<file path="src/rtl/divider_pkg.sv">
// Shared constants for the divider scheduler and its arbiter.
// State encoding, divide-by-zero quotient and parameter defaults.
package divider_pkg;

   localparam logic [1:0] S_IDLE  = 2'd0;
   localparam logic [1:0] S_START = 2'd1;
   localparam logic [1:0] S_BUSY  = 2'd2;
   localparam logic [1:0] S_RESP  = 2'd3;

   localparam logic [31:0] DBZ_Q = 32'hFFFF_FFFF;

   localparam int TAG_W_DEF      = 4;
   localparam int MAX_CYCLES_DEF = 40;

endpackage

</file>
<file path="src/rtl/rr_arb_2.sv">
// Two-way round-robin arbiter, purely combinational.
// On contention the requester that did not win last time is chosen.
module rr_arb_2 (
   input  logic       en,
   input  logic       vld0,
   input  logic       vld1,
   input  logic       last,
   output logic [1:0] gnt,
   output logic       idx
);

   logic sel;

   assign sel    = (vld0 & vld1) ? ~last : vld1;
   assign idx    = sel;
   assign gnt[0] = en & vld0 & ~sel;
   assign gnt[1] = en & vld1 & sel;

endmodule

</file>
<file path="src/rtl/divider_32_sched.sv">
// Shares one external divider_32 between two issue ports with a
// round-robin grant, divide-by-zero bypass and hang watchdog.
import divider_pkg::*;

module divider_32_sched #(
   parameter int TAG_W      = TAG_W_DEF,
   parameter int MAX_CYCLES = MAX_CYCLES_DEF
) (
   input  logic             clk,
   input  logic             rst,
   input  logic             req0_vld,
   output logic             req0_rdy,
   input  logic [31:0]      req0_a,
   input  logic [31:0]      req0_b,
   input  logic [TAG_W-1:0] req0_tag,
   input  logic             req1_vld,
   output logic             req1_rdy,
   input  logic [31:0]      req1_a,
   input  logic [31:0]      req1_b,
   input  logic [TAG_W-1:0] req1_tag,
   output logic             rsp_vld,
   input  logic             rsp_rdy,
   output logic [31:0]      rsp_q,
   output logic [31:0]      rsp_r,
   output logic             rsp_src,
   output logic [TAG_W-1:0] rsp_tag,
   output logic             rsp_dbz,
   output logic             rsp_err,
   output logic [31:0]      div_a,
   output logic [31:0]      div_b,
   output logic             div_start,
   output logic             div_ena,
   input  logic [31:0]      div_q,
   input  logic [31:0]      div_r,
   input  logic             div_dne
);

   localparam logic [7:0] MAX_C = 8'(MAX_CYCLES);

   logic [1:0]       state_q, state_d;
   logic             last_q, last_d;
   logic [7:0]       cnt_q, cnt_d;
   logic [31:0]      a_q, a_d;
   logic [31:0]      b_q, b_d;
   logic [TAG_W-1:0] tag_q, tag_d;
   logic             src_q, src_d;
   logic [31:0]      q_q, q_d;
   logic [31:0]      r_q, r_d;
   logic             dbz_q, dbz_d;
   logic             err_q, err_d;

   logic [1:0]  gnt;
   logic        gidx;
   logic        arb_en;
   logic [31:0] sel_a;
   logic [31:0] sel_b;
   logic [7:0]  cnt_inc;

   // Gate with reset so no handshake can complete while held in reset.
   assign arb_en = (state_q == S_IDLE) & rst;

   rr_arb_2 u_arb (
      .en   (arb_en),
      .vld0 (req0_vld),
      .vld1 (req1_vld),
      .last (last_q),
      .gnt  (gnt),
      .idx  (gidx)
   );

   assign sel_a   = gidx ? req1_a : req0_a;
   assign sel_b   = gidx ? req1_b : req0_b;
   assign cnt_inc = cnt_q + 8'd1;

   always_comb begin
      state_d = state_q;
      last_d  = last_q;
      cnt_d   = cnt_q;
      a_d     = a_q;
      b_d     = b_q;
      tag_d   = tag_q;
      src_d   = src_q;
      q_d     = q_q;
      r_d     = r_q;
      dbz_d   = dbz_q;
      err_d   = err_q;
      case (state_q)
         S_IDLE: begin
            if (|gnt) begin
               last_d = gidx;
               src_d  = gidx;
               a_d    = sel_a;
               b_d    = sel_b;
               tag_d  = gidx ? req1_tag : req0_tag;
               dbz_d  = 1'b0;
               err_d  = 1'b0;
               if (sel_b == 32'd0) begin
                  q_d     = DBZ_Q;
                  r_d     = sel_a;
                  dbz_d   = 1'b1;
                  state_d = S_RESP;
               end else begin
                  state_d = S_START;
               end
            end
         end
         S_START: begin
            cnt_d   = 8'd0;
            state_d = S_BUSY;
         end
         S_BUSY: begin
            if (div_dne) begin
               q_d     = div_q;
               r_d     = div_r;
               state_d = S_RESP;
            end else begin
               cnt_d = cnt_inc;
               if (cnt_inc == MAX_C) begin
                  q_d     = 32'd0;
                  r_d     = 32'd0;
                  err_d   = 1'b1;
                  state_d = S_RESP;
               end
            end
         end
         S_RESP: begin
            if (rsp_rdy) state_d = S_IDLE;
         end
         default: state_d = S_IDLE;
      endcase
   end

   always_ff @(posedge clk or negedge rst) begin
      if (!rst) begin
         state_q <= S_IDLE;
         last_q  <= 1'b1;
         cnt_q   <= 8'd0;
         a_q     <= 32'd0;
         b_q     <= 32'd0;
         tag_q   <= '0;
         src_q   <= 1'b0;
         q_q     <= 32'd0;
         r_q     <= 32'd0;
         dbz_q   <= 1'b0;
         err_q   <= 1'b0;
      end else begin
         state_q <= state_d;
         last_q  <= last_d;
         cnt_q   <= cnt_d;
         a_q     <= a_d;
         b_q     <= b_d;
         tag_q   <= tag_d;
         src_q   <= src_d;
         q_q     <= q_d;
         r_q     <= r_d;
         dbz_q   <= dbz_d;
         err_q   <= err_d;
      end
   end

   assign req0_rdy  = gnt[0];
   assign req1_rdy  = gnt[1];
   assign rsp_vld   = (state_q == S_RESP);
   assign rsp_q     = q_q;
   assign rsp_r     = r_q;
   assign rsp_src   = src_q;
   assign rsp_tag   = tag_q;
   assign rsp_dbz   = dbz_q;
   assign rsp_err   = err_q;
   assign div_a     = a_q;
   assign div_b     = b_q;
   assign div_start = (state_q == S_START);
   assign div_ena   = (state_q == S_START) | (state_q == S_BUSY);

endmodule

</file>
<file path="config.mk">
export PLATFORM = asap7
export DESIGN_NAME = divider_32_sched
export DESIGN_NICKNAME = d
export VERILOG_FILES = /design/src/rtl/divider_pkg.sv /design/src/rtl/rr_arb_2.sv /design/src/rtl/divider_32_sched.sv
export SDC_FILE = /design/constraint.sdc
export NUM_CORES = 1
export LEC_CHECK = 0
export CORE_MARGIN = 1.5
export CORE_UTILIZATION = 58
export CORNER = WC
export CTS_CLUSTER_DIAMETER = 25
export DETAILED_ROUTE_END_ITERATION = 8
export DONT_BUFFER_PORTS = 1
export PLACE_DENSITY = 0.87
export SYNTH_ARGS = -nofsm -noshare
export SYNTH_HDL_FRONTEND = slang
export SYNTH_SLANG_ARGS = --single-unit
</file>
<file path="constraint.sdc">
# times in ps, capacitances in fF
create_clock -name clk -period 1270 [get_ports clk]
set_input_delay 63.5 -clock clk [delete_from_list [all_inputs] [get_ports clk]]
set_output_delay 63.5 -clock clk [all_outputs]
set_load 10 [all_outputs]
</file>
==> results of run 1 <==
-- logic make-up (layout without fill, tap and decap cells) --
family	Yosys count	in the layout	share of synthesized area
AOI/OAI and AO/OA	312	312	0.267
buffers and inverters	268	523	0.118
and+or+nand+nor	224	224	0.163
DFF	146	146	0.451
other	1	146	0.000357
-- flip-flops by register name, summed over array words and instances, names as in the netlist, 2 cells and up --
name     count
cnt_q        8
div_a       32
div_b       32
rsp_q       32
rsp_r       32
rsp_tag      4
state_q      2
-- cell usage in the layout, fill, tap and decap left out, types with 6 or more instances in the layout --
cell,n
OAI21x1,8
AOI21x1,41
DFFASRHQNx1,146
OA211x2,55
OA222x2,13
OR3x1,27
OR4x1,17
NAND2x1,77
BUFx10,17
OR5x1,6
TIEHIx1,146
AND3x1,35
AO21x1,118
NOR2x1,6
OA21x2,71
BUFx2,303
INVx1,181
AND2x2,52
-- through the flow --
step,power [uW],std cells,util,cell area (um^2)
2_1_floorplan,623,1096,-,129
3_3_place_gp,631,1124,0.608,126
3_5_place_dp,636,1124,0.608,126
4_1_cts,773,1388,0.717,149
5_1_grt,803,1457,0.744,155
6_report,784,1457,0.744,155
-- final timing paths --
| path | from | to | slack [ps] | cells after the start |
|---|---|---|---|---|
| setup / recovery | state_q[1] | rsp_q[30] | 420 | 7 |
| hold / removal | req1_a[3] | div_a[3] | 5 | 3 |
| setup reg to reg | state_q[1] | rsp_q[30] | 420 | 7 |
| hold reg to reg | rsp_dbz | rsp_dbz | 83 | 1 |
| max in group asynchronous | rst | last_q | 1107 | 4 |
| min in group asynchronous | rst | rsp_q[5] | 9 | 3 |
-- report_power, final --
| group | internal (uW) | switching, uW | total [uW] |
|---|---|---|---|
| Combinational | 143 | 322 | 466 |
| Sequential | 186 | 29.2 | 216 |
| Clock | 53.5 | 49.0 | 103 |
-- metal layers --
layer / vias up / routed length [um] / share of wire
M7: - / 0 / 0
M6: 0 / 0 / 0
M5: 0 / 299 / 0.079
M4: 290 / 679 / 0.18
M3: 1251 / 1790 / 0.47
M2: 5626 / 1010 / 0.27
M1: 3754 / - / -
-- final cells by class --
type,instances,area (um^2)
clock inverter,13,2.03
sequential,146,55.3
multi-input combinational,536,52.8
tap,106,3.09
timing repair buffer,310,23.4
inverter,181,7.92
fill,865,53.1
clock buffer,19,3.75
tie,146,6.39
-- critical path, stage by stage (launching register included) --
cell         delay [ps]
DFFASRHQNx1         144
INVx1               129
AND2x2              112
NAND2x1             140
BUFx2               158
AO21x1               59
BUFx2                30
OA21x2               30
==> results by group, run 1 <==
Detailed routing
  • Vias: 10.9k
  • Routed len/inst: 2.59 um
  • Via density: 7.50
  • Starting DRT DRC Count: 240
  • WL final: 3780 um
  • Drt drc: 0
  • Final ANT Viol Nets: 0
  • Pre-Repair DR Iteration Count: 4

Floorplan
  • I/O Pins: 346
  • Rows: 53
  • Die Area: 308 um^2
  • Core Box Area: 208 um^2
  • Initial Util: 0.590
  • Die height: 17.5 um
  • Chip width: 17.5 um

CTS
  • Clk sink count: 146
  • TritonCTS Buffers: 17
  • Clk slew on worst S/H paths: 27 ps
  • H-tree depth: 4
  • Clk root buf: BUFx4
  • Hold Buf Count CTS: 232
  • Clk buf depth: 2
  • Post-CTS setup buffer count: 0
  • Worst-skew pair later-pin latency: 125 ps
  • CTS tree: built

STA
  • Pins Over Slew Limit: 0
  • Final worst slack: 420 ps
  • Ratio of final minimum period to clock period: 0.669
  • Tmin final: 850 ps
  • Final Skew: 9.27 ps
  • WHS: 5.10 ps
  • Fmax: 1.18 GHz
  • Fin. Hold Viols: 0
  • Endpoints failing setup: 0
  • TNS Setup: 0 ps
  • Least-Margin Pin Slew: 257 ps
  • RSZ-0062 raised after global routing: no
  • Slew margin rel.: 0.196

Placement
  • Dpl ws: 462 ps
  • Input/output buffers: 0
  • Post-DP HPWL: 2420 um
  • Gpl congestion: 0.586

Global route
  • GR peak layer: M2
  • GRT Util Overall: 0.137
  • Vias in the first global route: 9,331
  • Gr ovfl total: 0
  • M2 usage: 0.277
  • M3 Use GR: 0.263
  • GR Util M4: 0.0681
  • Pin count of the biggest net entering global routing: 147
  • First-pass GRT wire length: 5260 um

Power and ir drop
  • Peak supply drop: 2.12 mV
  • Static Leak: 1.53 uW
  • PD cells: 5070 mW/mm^2

Yosys
  • Yosys warns: 1
  • Synth cell count leaders: INVx1, DFFASRHQNx1, AO21x1, NAND2x1, BUFx2
  • Synth top area share: 0.451
  • Synthesized area: 123 um^2
  • Ranking of synthesized cells by area: DFFASRHQNx1, AO21x1, INVx1, OA21x2, NAND2x1
  • Mean Syn Cell Area: 0.129 um^2
  • Sequential area share after synthesis: 0.451
  • Synth Register Bits: 146
  • Async set or reset register ratio after synthesis: 1.00
  • Primary FF master, synth: DFFASRHQNx1
  • Cells after Synth: 951
  • Distinct cell type count after synthesis: 25
  • Top-count cell post-synth: INVx1
  • Largest area contributor in the synthesized netlist: DFFASRHQNx1

Critical path
  • Worst setup EP type: flip-flop
  • Critical Path Start Type: flip-flop
  • Crit path max fanout: 43
  • Worst Path Required: 1361 ps
  • Critical path class: reg -> reg
  • WP data arrival: 941 ps

Final layout
  • Final #Nets: 1,544
  • Area Growth Syn to Fin: 26.1%
  • # diodes: 0
  • Share of layout cells above drive strength 1: 0.397

Min path
  • HP Class: in -> reg

Outcome
  • Outcome: finished clean

Flow run
  • MaxCap Viol Count: 0
Power figures use the tool's default switching activity.
==> inputs of run 2 (changes only) <==
--- a/config.mk
+++ b/config.mk
@@ -5,6 +5,7 @@
 export SDC_FILE = /design/constraint.sdc
 export NUM_CORES = 1
 export LEC_CHECK = 0
+export ABC_AREA = 1
 export CORE_MARGIN = 1.5
 export CORE_UTILIZATION = 58
 export CORNER = WC
==> constraint.sdc (replaced) <==
# times in ps, capacitances in fF
create_clock -name clk -period 810 [get_ports clk]
set_input_delay 40.5 -clock clk [delete_from_list [all_inputs] [get_ports clk]]
set_output_delay 40.5 -clock clk [all_outputs]
set_load 10 [all_outputs]
==> run 2 against run 1 <==
  * Flip-flop and latch count unchanged
  * Critical path type unchanged
  * Global-route usage decreased by 0.27 points
  * Synthesized cell count increased by 22%
  * Via count increased by 12%
  * Utilization decreased by 2.7 points
  * Non-clock buffer count increased by 25
  * Clock skew decreased by 0.50 ps
  * Sequential share of layout area decreased by 5.8 points
==> results by group, run 2 <==
Outcome
  • Outcome: finished clean

Final layout
  • Final Util: 0.717 (-0.0273)
  • # diodes: 0 (unchanged)
  • Commonest non-fill, non-tap cell in the layout: BUFx2
  • Final #Nets: 1,776 (+15%)
  • Share of layout cells above drive strength 1: 0.320 (-0.0778)
  • Final non-filler cell total: 1,701 (+17%)
  • Most frequent cells in the layout: BUFx2, INVx1, DFFASRHQNx1, TIEHIx1, AO21x1
  • Area Growth Syn to Fin: 21.5%
  • Layout fillers: 973 (+12%)
  • Final Cell Area: 184 um^2 (+19%)

Critical path
  • Crit path max-delay family: buffers and inverters
  • Critical path class: reg -> reg
  • Worst path max stage delay: 106 ps (-52 ps)
  • Critical path buffer and inverter count: 5 (+2)
  • Cell Chain, Critical Path: INVx2 > NAND2x1 > BUFx3 > AOI21x1 > BUFx2 > NOR2x1 > NAND2x1 > NOR2x1 > AND2x2 > NAND2x1 > NOR2x1 > OAI21x1 > BUFx6f > OAI21x1 > NAND2x1 > BUFx2
  • Worst Reg2Reg Path Length in Cells: 16 (+9)
  • WP data arrival: 823 ps (-118 ps)
  • Most used cell, CP: NAND2x1
  • Worst Path Required: 903 ps (-459 ps)
  • Worst setup EP type: flip-flop
  • Critical path depth in cells: 16 (+9)
  • Critical Path Start Type: flip-flop
  • Critical Path Slowest Stage Cell: DFFASRHQNx1
  • Crit path max fanout: 64 (+49%)

STA
  • Ratio of final minimum period to clock period: 0.902 (+0.233)
  • Least-Margin Pin Slew: 235 ps (-21.7 ps)
  • Fmax: 1.37 GHz (+16%)
  • Pins Over Slew Limit: 0 (unchanged)
  • Slew margin rel.: 0.264 (+0.0679)
  • RSZ-0062 raised after global routing: no
  • Final Skew: 8.77 ps (-0.505 ps)
  • Tmin final: 731 ps (-119 ps)
  • TNS Setup: 0 ps (unchanged)
  • Fin. Hold Viols: 0 (unchanged)
  • Endpoints failing setup: 0 (unchanged)

Floorplan
  • I/O Pins: 346 (unchanged)
  • Initial Util: 0.590 (about the same)
  • Rows: 59 (+11%)
  • Core Box Area: 257 um^2 (+24%)
  • Die height: 19.2 um (+9.3%)
  • Die Area: 368 um^2 (+20%)
  • Chip width: 19.2 um (+9.3%)

Global route
  • First-pass GRT wire length: 6200 um (+18%)
  • GR Util M4: 0.0668 (-0.00136)
  • Gr ovfl total: 0 (unchanged)
  • GR peak layer: M3
  • Pin count of the biggest net entering global routing: 127 (-14%)
  • Vias in the first global route: 11.0k (+18%)
  • M3 Use GR: 0.271 (+0.00816)
  • M2 usage: 0.271 (-0.00616)
  • GRT Util Overall: 0.134 (-0.00269)

Detailed routing
  • M4 wire length: 785 um (+16%)
  • Drt drc: 0 (unchanged)
  • Routed len/inst: 2.61 um (+0.84%)
  • Wl on M2: 1170 um (+16%)
  • Via density: 7.19 (-4.1%)
  • Pre-Repair DR Iteration Count: 4 (unchanged)
  • Starting DRT DRC Count: 316 (+32%)
  • WL final: 4440 um (+18%)
  • M3 WL: 2170 um (+21%)
  • Final ANT Viol Nets: 0 (unchanged)
  • Vias: 12.2k (+12%)

Placement
  • Gpl congestion: 0.584 (-0.20%)
  • Input/output buffers: 0 (unchanged)
  • Cells after DPL: 1,359 (+21%)
  • Post-DP HPWL: 2780 um (+15%)
  • Placed cell area: 155 um^2 (+23%)

Yosys
  • Top-count cell post-synth: INVx1
  • Largest area contributor in the synthesized netlist: DFFASRHQNx1
  • Yosys warns: 1 (unchanged)
  • Synth top area share: 0.364 (-0.0868)
  • Sequential area share after synthesis: 0.364 (-0.0868)
  • Primary FF master, synth: DFFASRHQNx1
  • Async set or reset register ratio after synthesis: 1.00 (unchanged)
  • Synth cell count leaders: INVx1, DFFASRHQNx1, AO21x1, NOR2x1, OAI21x1
  • Ranking of synthesized cells by area: DFFASRHQNx1, AO21x1, NOR2x1, INVx1, OAI21x1
  • Mean Syn Cell Area: 0.131 um^2 (+1.8%)
  • Distinct cell type count after synthesis: 28 (+12%)
  • Synthesized area: 152 um^2 (+24%)
  • Cells after Synth: 1,157 (+22%)
  • Synth Register Bits: 146 (unchanged)

CTS
  • Clk root buf: BUFx4
  • Post-CTS setup buffer count: 0 (unchanged)
  • CTS tree: built
  • TritonCTS Buffers: 17 (unchanged)
  • H-tree depth: 4 (unchanged)
  • Clk sink count: 146 (unchanged)
  • Worst-skew pair later-pin latency: 125 ps (about the same)
  • Hold Buf Count CTS: 280 (+21%)
  • Clk buf depth: 2 (unchanged)
  • Clk slew on worst S/H paths: 27 ps (about the same)

Power and ir drop
  • PD cells: 7720 mW/mm^2 (+52%)
  • Static Leak: 1.67 uW (+9.3%)
  • Peak supply drop: 6.25 mV (+200%)

Min path
  • Hold Path Depth: 6 (+3)
  • HP Class: in -> reg

Flow run
  • MaxCap Viol Count: 0 (unchanged)
-- run 2: cell count changes after synthesis, moves of 20 or more --
cell,delta
AO22x1,+32
NOR2x1,+135
OAI21x1,+71
NAND3x2,+20
OR3x1,-26
NAND3x1,+45
INVx1,+39
NAND2x2,+60
OA211x2,-54
BUFx2,-22
AO21x1,+26
NAND2x1,-34
OA21x2,-67
-- run 2: cell families after synthesis --
logic type | share of synthesized area
AND/OR/NAND/NOR | 0.301
other | 0.000288
flip-flops | 0.364
AO/OA/AOI/OAI | 0.208
XOR/XNOR | 0.00106
buffers and inverters | 0.124
-- run 2: worst paths after layout --
check	startpoint	to	slack, ps
min in group asynchronous	rst	rsp_q[10]	19
max	last_q	rsp_r[1]	79
max in group asynchronous	rst	cnt_q[3]	671
max reg2reg	last_q	rsp_r[1]	79
min reg2reg	cnt_q[7]	cnt_q[7]	89
min	req0_b[3]	div_b[3]	2
-- run 2: report_power, final --
group | internal [uW] | switching (uW) | total (uW)
Clock | 81.7 | 78.8 | 161
Sequential | 269 | 26.0 | 295
Combinational | 275 | 692 | 968
-- run 2: worst reg2reg max path: stages, from the launching register on --
cell and delay (ps):
DFFASRHQNx1 106, INVx2 22, NAND2x1 18, BUFx3 77, AOI21x1 39, BUFx2 35, NOR2x1 20, NAND2x1 22
NOR2x1 26, AND2x2 38, NAND2x1 19, NOR2x1 31, OAI21x1 29, BUFx6f 79, OAI21x1 79, NAND2x1 29
BUFx2 30
-- run 2: routing by layer --
layer / share of wire / vias up
M1: - / 4283
M2: 0.26 / 6379
M3: 0.49 / 1315
M4: 0.18 / 252
M5: 0.072 / 4
M6: 0.00023 / 0
M7: 0 / -
-- run 2: through the flow --
step	setup slack (ps)	total power, uW	hold slack, ps
2_1_floorplan	201	1140	-2.34
3_3_place_gp	123	1160	17.1
3_5_place_dp	110	1170	17.0
4_1_cts	93.2	1400	-20.3
5_1_grt	57.1	1460	0.169
6_report	79.2	1420	2.41
-- run 2: area by class of cell --
class / count / area [um^2] / area share
clock buffer: 19 / 3.65 / 0.0198
tie: 146 / 6.39 / 0.0346
sequential: 146 / 55.3 / 0.300
tap: 118 / 3.44 / 0.0187
inverter: 221 / 9.71 / 0.0526
multi-input combinational: 703 / 77.6 / 0.421
clock inverter: 13 / 2.04 / 0.0111
timing repair buffer: 335 / 26.3 / 0.143
==> inputs of run 3 (changes only) <==
--- a/config.mk
+++ b/config.mk
@@ -12,6 +12,7 @@
 export CTS_CLUSTER_DIAMETER = 25
 export DETAILED_ROUTE_END_ITERATION = 8
 export DONT_BUFFER_PORTS = 1
+export HOLD_SLACK_MARGIN = 3.0
 export PLACE_DENSITY = 0.87
 export SYNTH_ARGS = -nofsm -noshare
 export SYNTH_HDL_FRONTEND = slang
==> run 3 against run 2 <==
  * Sequential power about the same
  * Sequential share of layout area hardly changed
  * Final cell count is 0.65% higher
  * Flip-flop and latch count unchanged
  * Setup slack better by 0.71 ps
==> results by group, run 3 (synthesis gave the netlist of run 2 again) <==
Outcome
  • Outcome: finished clean

Critical path
  • Cell Chain, Critical Path: INVx2 > NAND2x1 > BUFx3 > AOI21x1 > BUFx2 > NOR2x1 > NAND2x1 > NOR2x1 > AND2x2 > NAND2x1 > NOR2x1 > OAI21x1 > BUFx6f > OAI21x1 > NAND2x2
  • Crit path max fanout: 64 (unchanged)
  • Worst setup EP type: flip-flop
  • Critical path class: reg -> reg
  • Worst path max stage delay: 106 ps (about the same)
  • FF-to-FF Start: last_q
  • Reg2reg setup slack: 80 ps (about the same)
  • WP data arrival: 819 ps (-4 ps)
  • Critical Path Start Type: flip-flop
  • Worst Reg2Reg Path Length in Cells: 15 (-1)
  • R2r endpoint: rsp_q[0]
  • Worst Path Required: 899 ps (-3 ps)
  • Crit path launch: last_q
  • Critical Path Slowest Stage Cell: DFFASRHQNx1

Detailed routing
  • Vias: 12.3k (+0.16%)
  • Final ANT Viol Nets: 0 (unchanged)
  • WL final: 4330 um (-2.6%)
  • Drt drc: 0 (unchanged)
  • Via density: 7.16 (-0.49%)
  • Pre-Repair DR Iteration Count: 4 (unchanged)
  • M4 wire length: 746 um (-5.0%)
  • M3 WL: 2080 um (-3.8%)
  • Starting DRT DRC Count: 336 (+6.3%)
  • Wl on M2: 1160 um (-0.60%)
  • Routed len/inst: 2.53 um (-3.2%)

STA
  • Fin. Hold Viols: 0 (unchanged)
  • Final worst slack: 79.9 ps (+0.714 ps)
  • Endpoints failing setup: 0 (unchanged)
  • Least-Margin Pin Slew: 290 ps (+54.3 ps)
  • Tmin final: 730 ps (-0.714 ps)
  • Pins Over Slew Limit: 0 (unchanged)
  • TNS Setup: 0 ps (unchanged)
  • Fmax: 1.37 GHz (about the same)
  • Ratio of final minimum period to clock period: 0.901 (about the same)
  • Final Skew: 8.78 ps (+0.0152 ps)
  • RSZ-0062 raised after global routing: no
  • Slew margin rel.: 0.0946 (-0.170)

CTS
  • CTS tree: built
  • Post-CTS setup buffer count: 0 (unchanged)
  • Clk buf depth: 2 (unchanged)
  • Clk slew on worst S/H paths: 27 ps (about the same)
  • Worst-skew pair later-pin latency: 125 ps (about the same)
  • Clk root buf: BUFx4
  • Clk sink count: 146 (unchanged)
  • Hold Buf Count CTS: 279 (-0.36%)
  • TritonCTS Buffers: 17 (unchanged)
  • H-tree depth: 4 (unchanged)

Final layout
  • # diodes: 0 (unchanged)
  • Most frequent cells in the layout: BUFx2, INVx1, DFFASRHQNx1, TIEHIx1, AO21x1
  • Reg area: 55.3 um^2 (unchanged)
  • Final #Nets: 1,787 (+0.62%)
  • Commonest non-fill, non-tap cell in the layout: BUFx2
  • Area Growth Syn to Fin: 21.6% (about the same)
  • Share of layout cells above drive strength 1: 0.324 (+0.00470)
  • Area taken by multi-input logic gates: 77.6 um^2 (unchanged)
  • Layout fillers: 1,002 (+3.0%)

Min path
  • HP Class: in -> async

Floorplan
  • Die height: 19.2 um (unchanged)
  • Initial Util: 0.590 (unchanged)
  • I/O Pins: 346 (unchanged)
  • Die Area: 368 um^2 (unchanged)
  • Chip width: 19.2 um (unchanged)
  • Core Box Area: 257 um^2 (unchanged)
  • Rows: 59 (unchanged)

Power and ir drop
  • PD cells: 7680 mW/mm^2 (-0.44%)
  • Peak supply drop: 6.05 mV (-3.3%)
  • Static Leak: 1.68 uW (+0.32%)

Placement
  • Dpl ws: 110 ps (unchanged)
  • Post-DP HPWL: 2780 um (unchanged)
  • Input/output buffers: 0 (unchanged)
  • Gpl congestion: 0.584 (unchanged)

Global route
  • GR peak layer: M2
  • GRT Util Overall: 0.135 (+0.00106)
  • Pin count of the biggest net entering global routing: 94 (-26%)
  • Vias in the first global route: 11.0k (-0.0091%)
  • M3 Use GR: 0.272 (+0.000647)
  • GR Util M4: 0.0647 (-0.00211)
  • Gr ovfl total: 0 (unchanged)
  • First-pass GRT wire length: 6230 um (+0.52%)
  • M2 usage: 0.274 (+0.00336)

Flow run
  • MaxCap Viol Count: 0 (unchanged)
==> run 3: cell types whose count changed in the layout (fill, tap and decap cells not counted), sizes merged <==
cell  change
BUF      +11
==> run 3: area by class of cell <==
cell class / instances / area share
multi-input combinational: 703 / 0.420
sequential: 146 / 0.300
timing repair buffer: 346 / 0.143
inverter: 221 / 0.0526
tie: 146 / 0.0346
clock buffer: 19 / 0.0197
tap: 118 / 0.0186
clock inverter: 13 / 0.0111
==> run 3: report_power, final <==
group          leakage (uW)  total [uW]  internal, uW  switching (uW)
combinational          1.25         964           277             686
sequential            0.330         295           269            25.9
clock                0.0995         160          81.7            78.2
==> run 3: per-layer routing <==
layer | up-vias | share of wire
M2 | 6429 | 0.27
M7 | - | 0
M1 | 4304 | -
M4 | 250 | 0.17
M5 | 0 | 0.077
M3 | 1269 | 0.48
M6 | 0 | 0
==> run 3: worst max-delay path: cells and delay by family (launching register included) <==
| family | cells | cell delay, ps |
|---|---|---|
| AO/OA/AOI/OAI | 3 | 111 |
| buffers and inverters | 4 | 209 |
| flip-flops | 1 | 106 |
| AND/OR/NAND/NOR | 8 | 207 |
==> run 3: worst max path at each step <==
stage | endpoint | cells past startpoint
2_1_floorplan | cnt_q[3] | 9
3_3_place_gp | rsp_q[14] | 13
3_5_place_dp | rsp_r[29] | 13
4_1_cts | div_a[31] | 8
5_1_grt | rsp_r[1] | 16
6_report | rsp_q[0] | 15
==> run 3: through the flow <==
step / util / std cells / power, uW / cell area [um^2] / hold WS, ps
3_5_place_dp: 0.604 / 1359 / 1170 / 155 / 17.0
3_3_place_gp: 0.604 / 1359 / 1160 / 155 / 17.1
2_1_floorplan: - / 1302 / 1140 / 158 / -2.34
6_report: 0.718 / 1712 / 1420 / 185 / 1.32
5_1_grt: 0.718 / 1712 / 1460 / 185 / 3.69
4_1_cts: 0.706 / 1670 / 1400 / 182 / -21.6
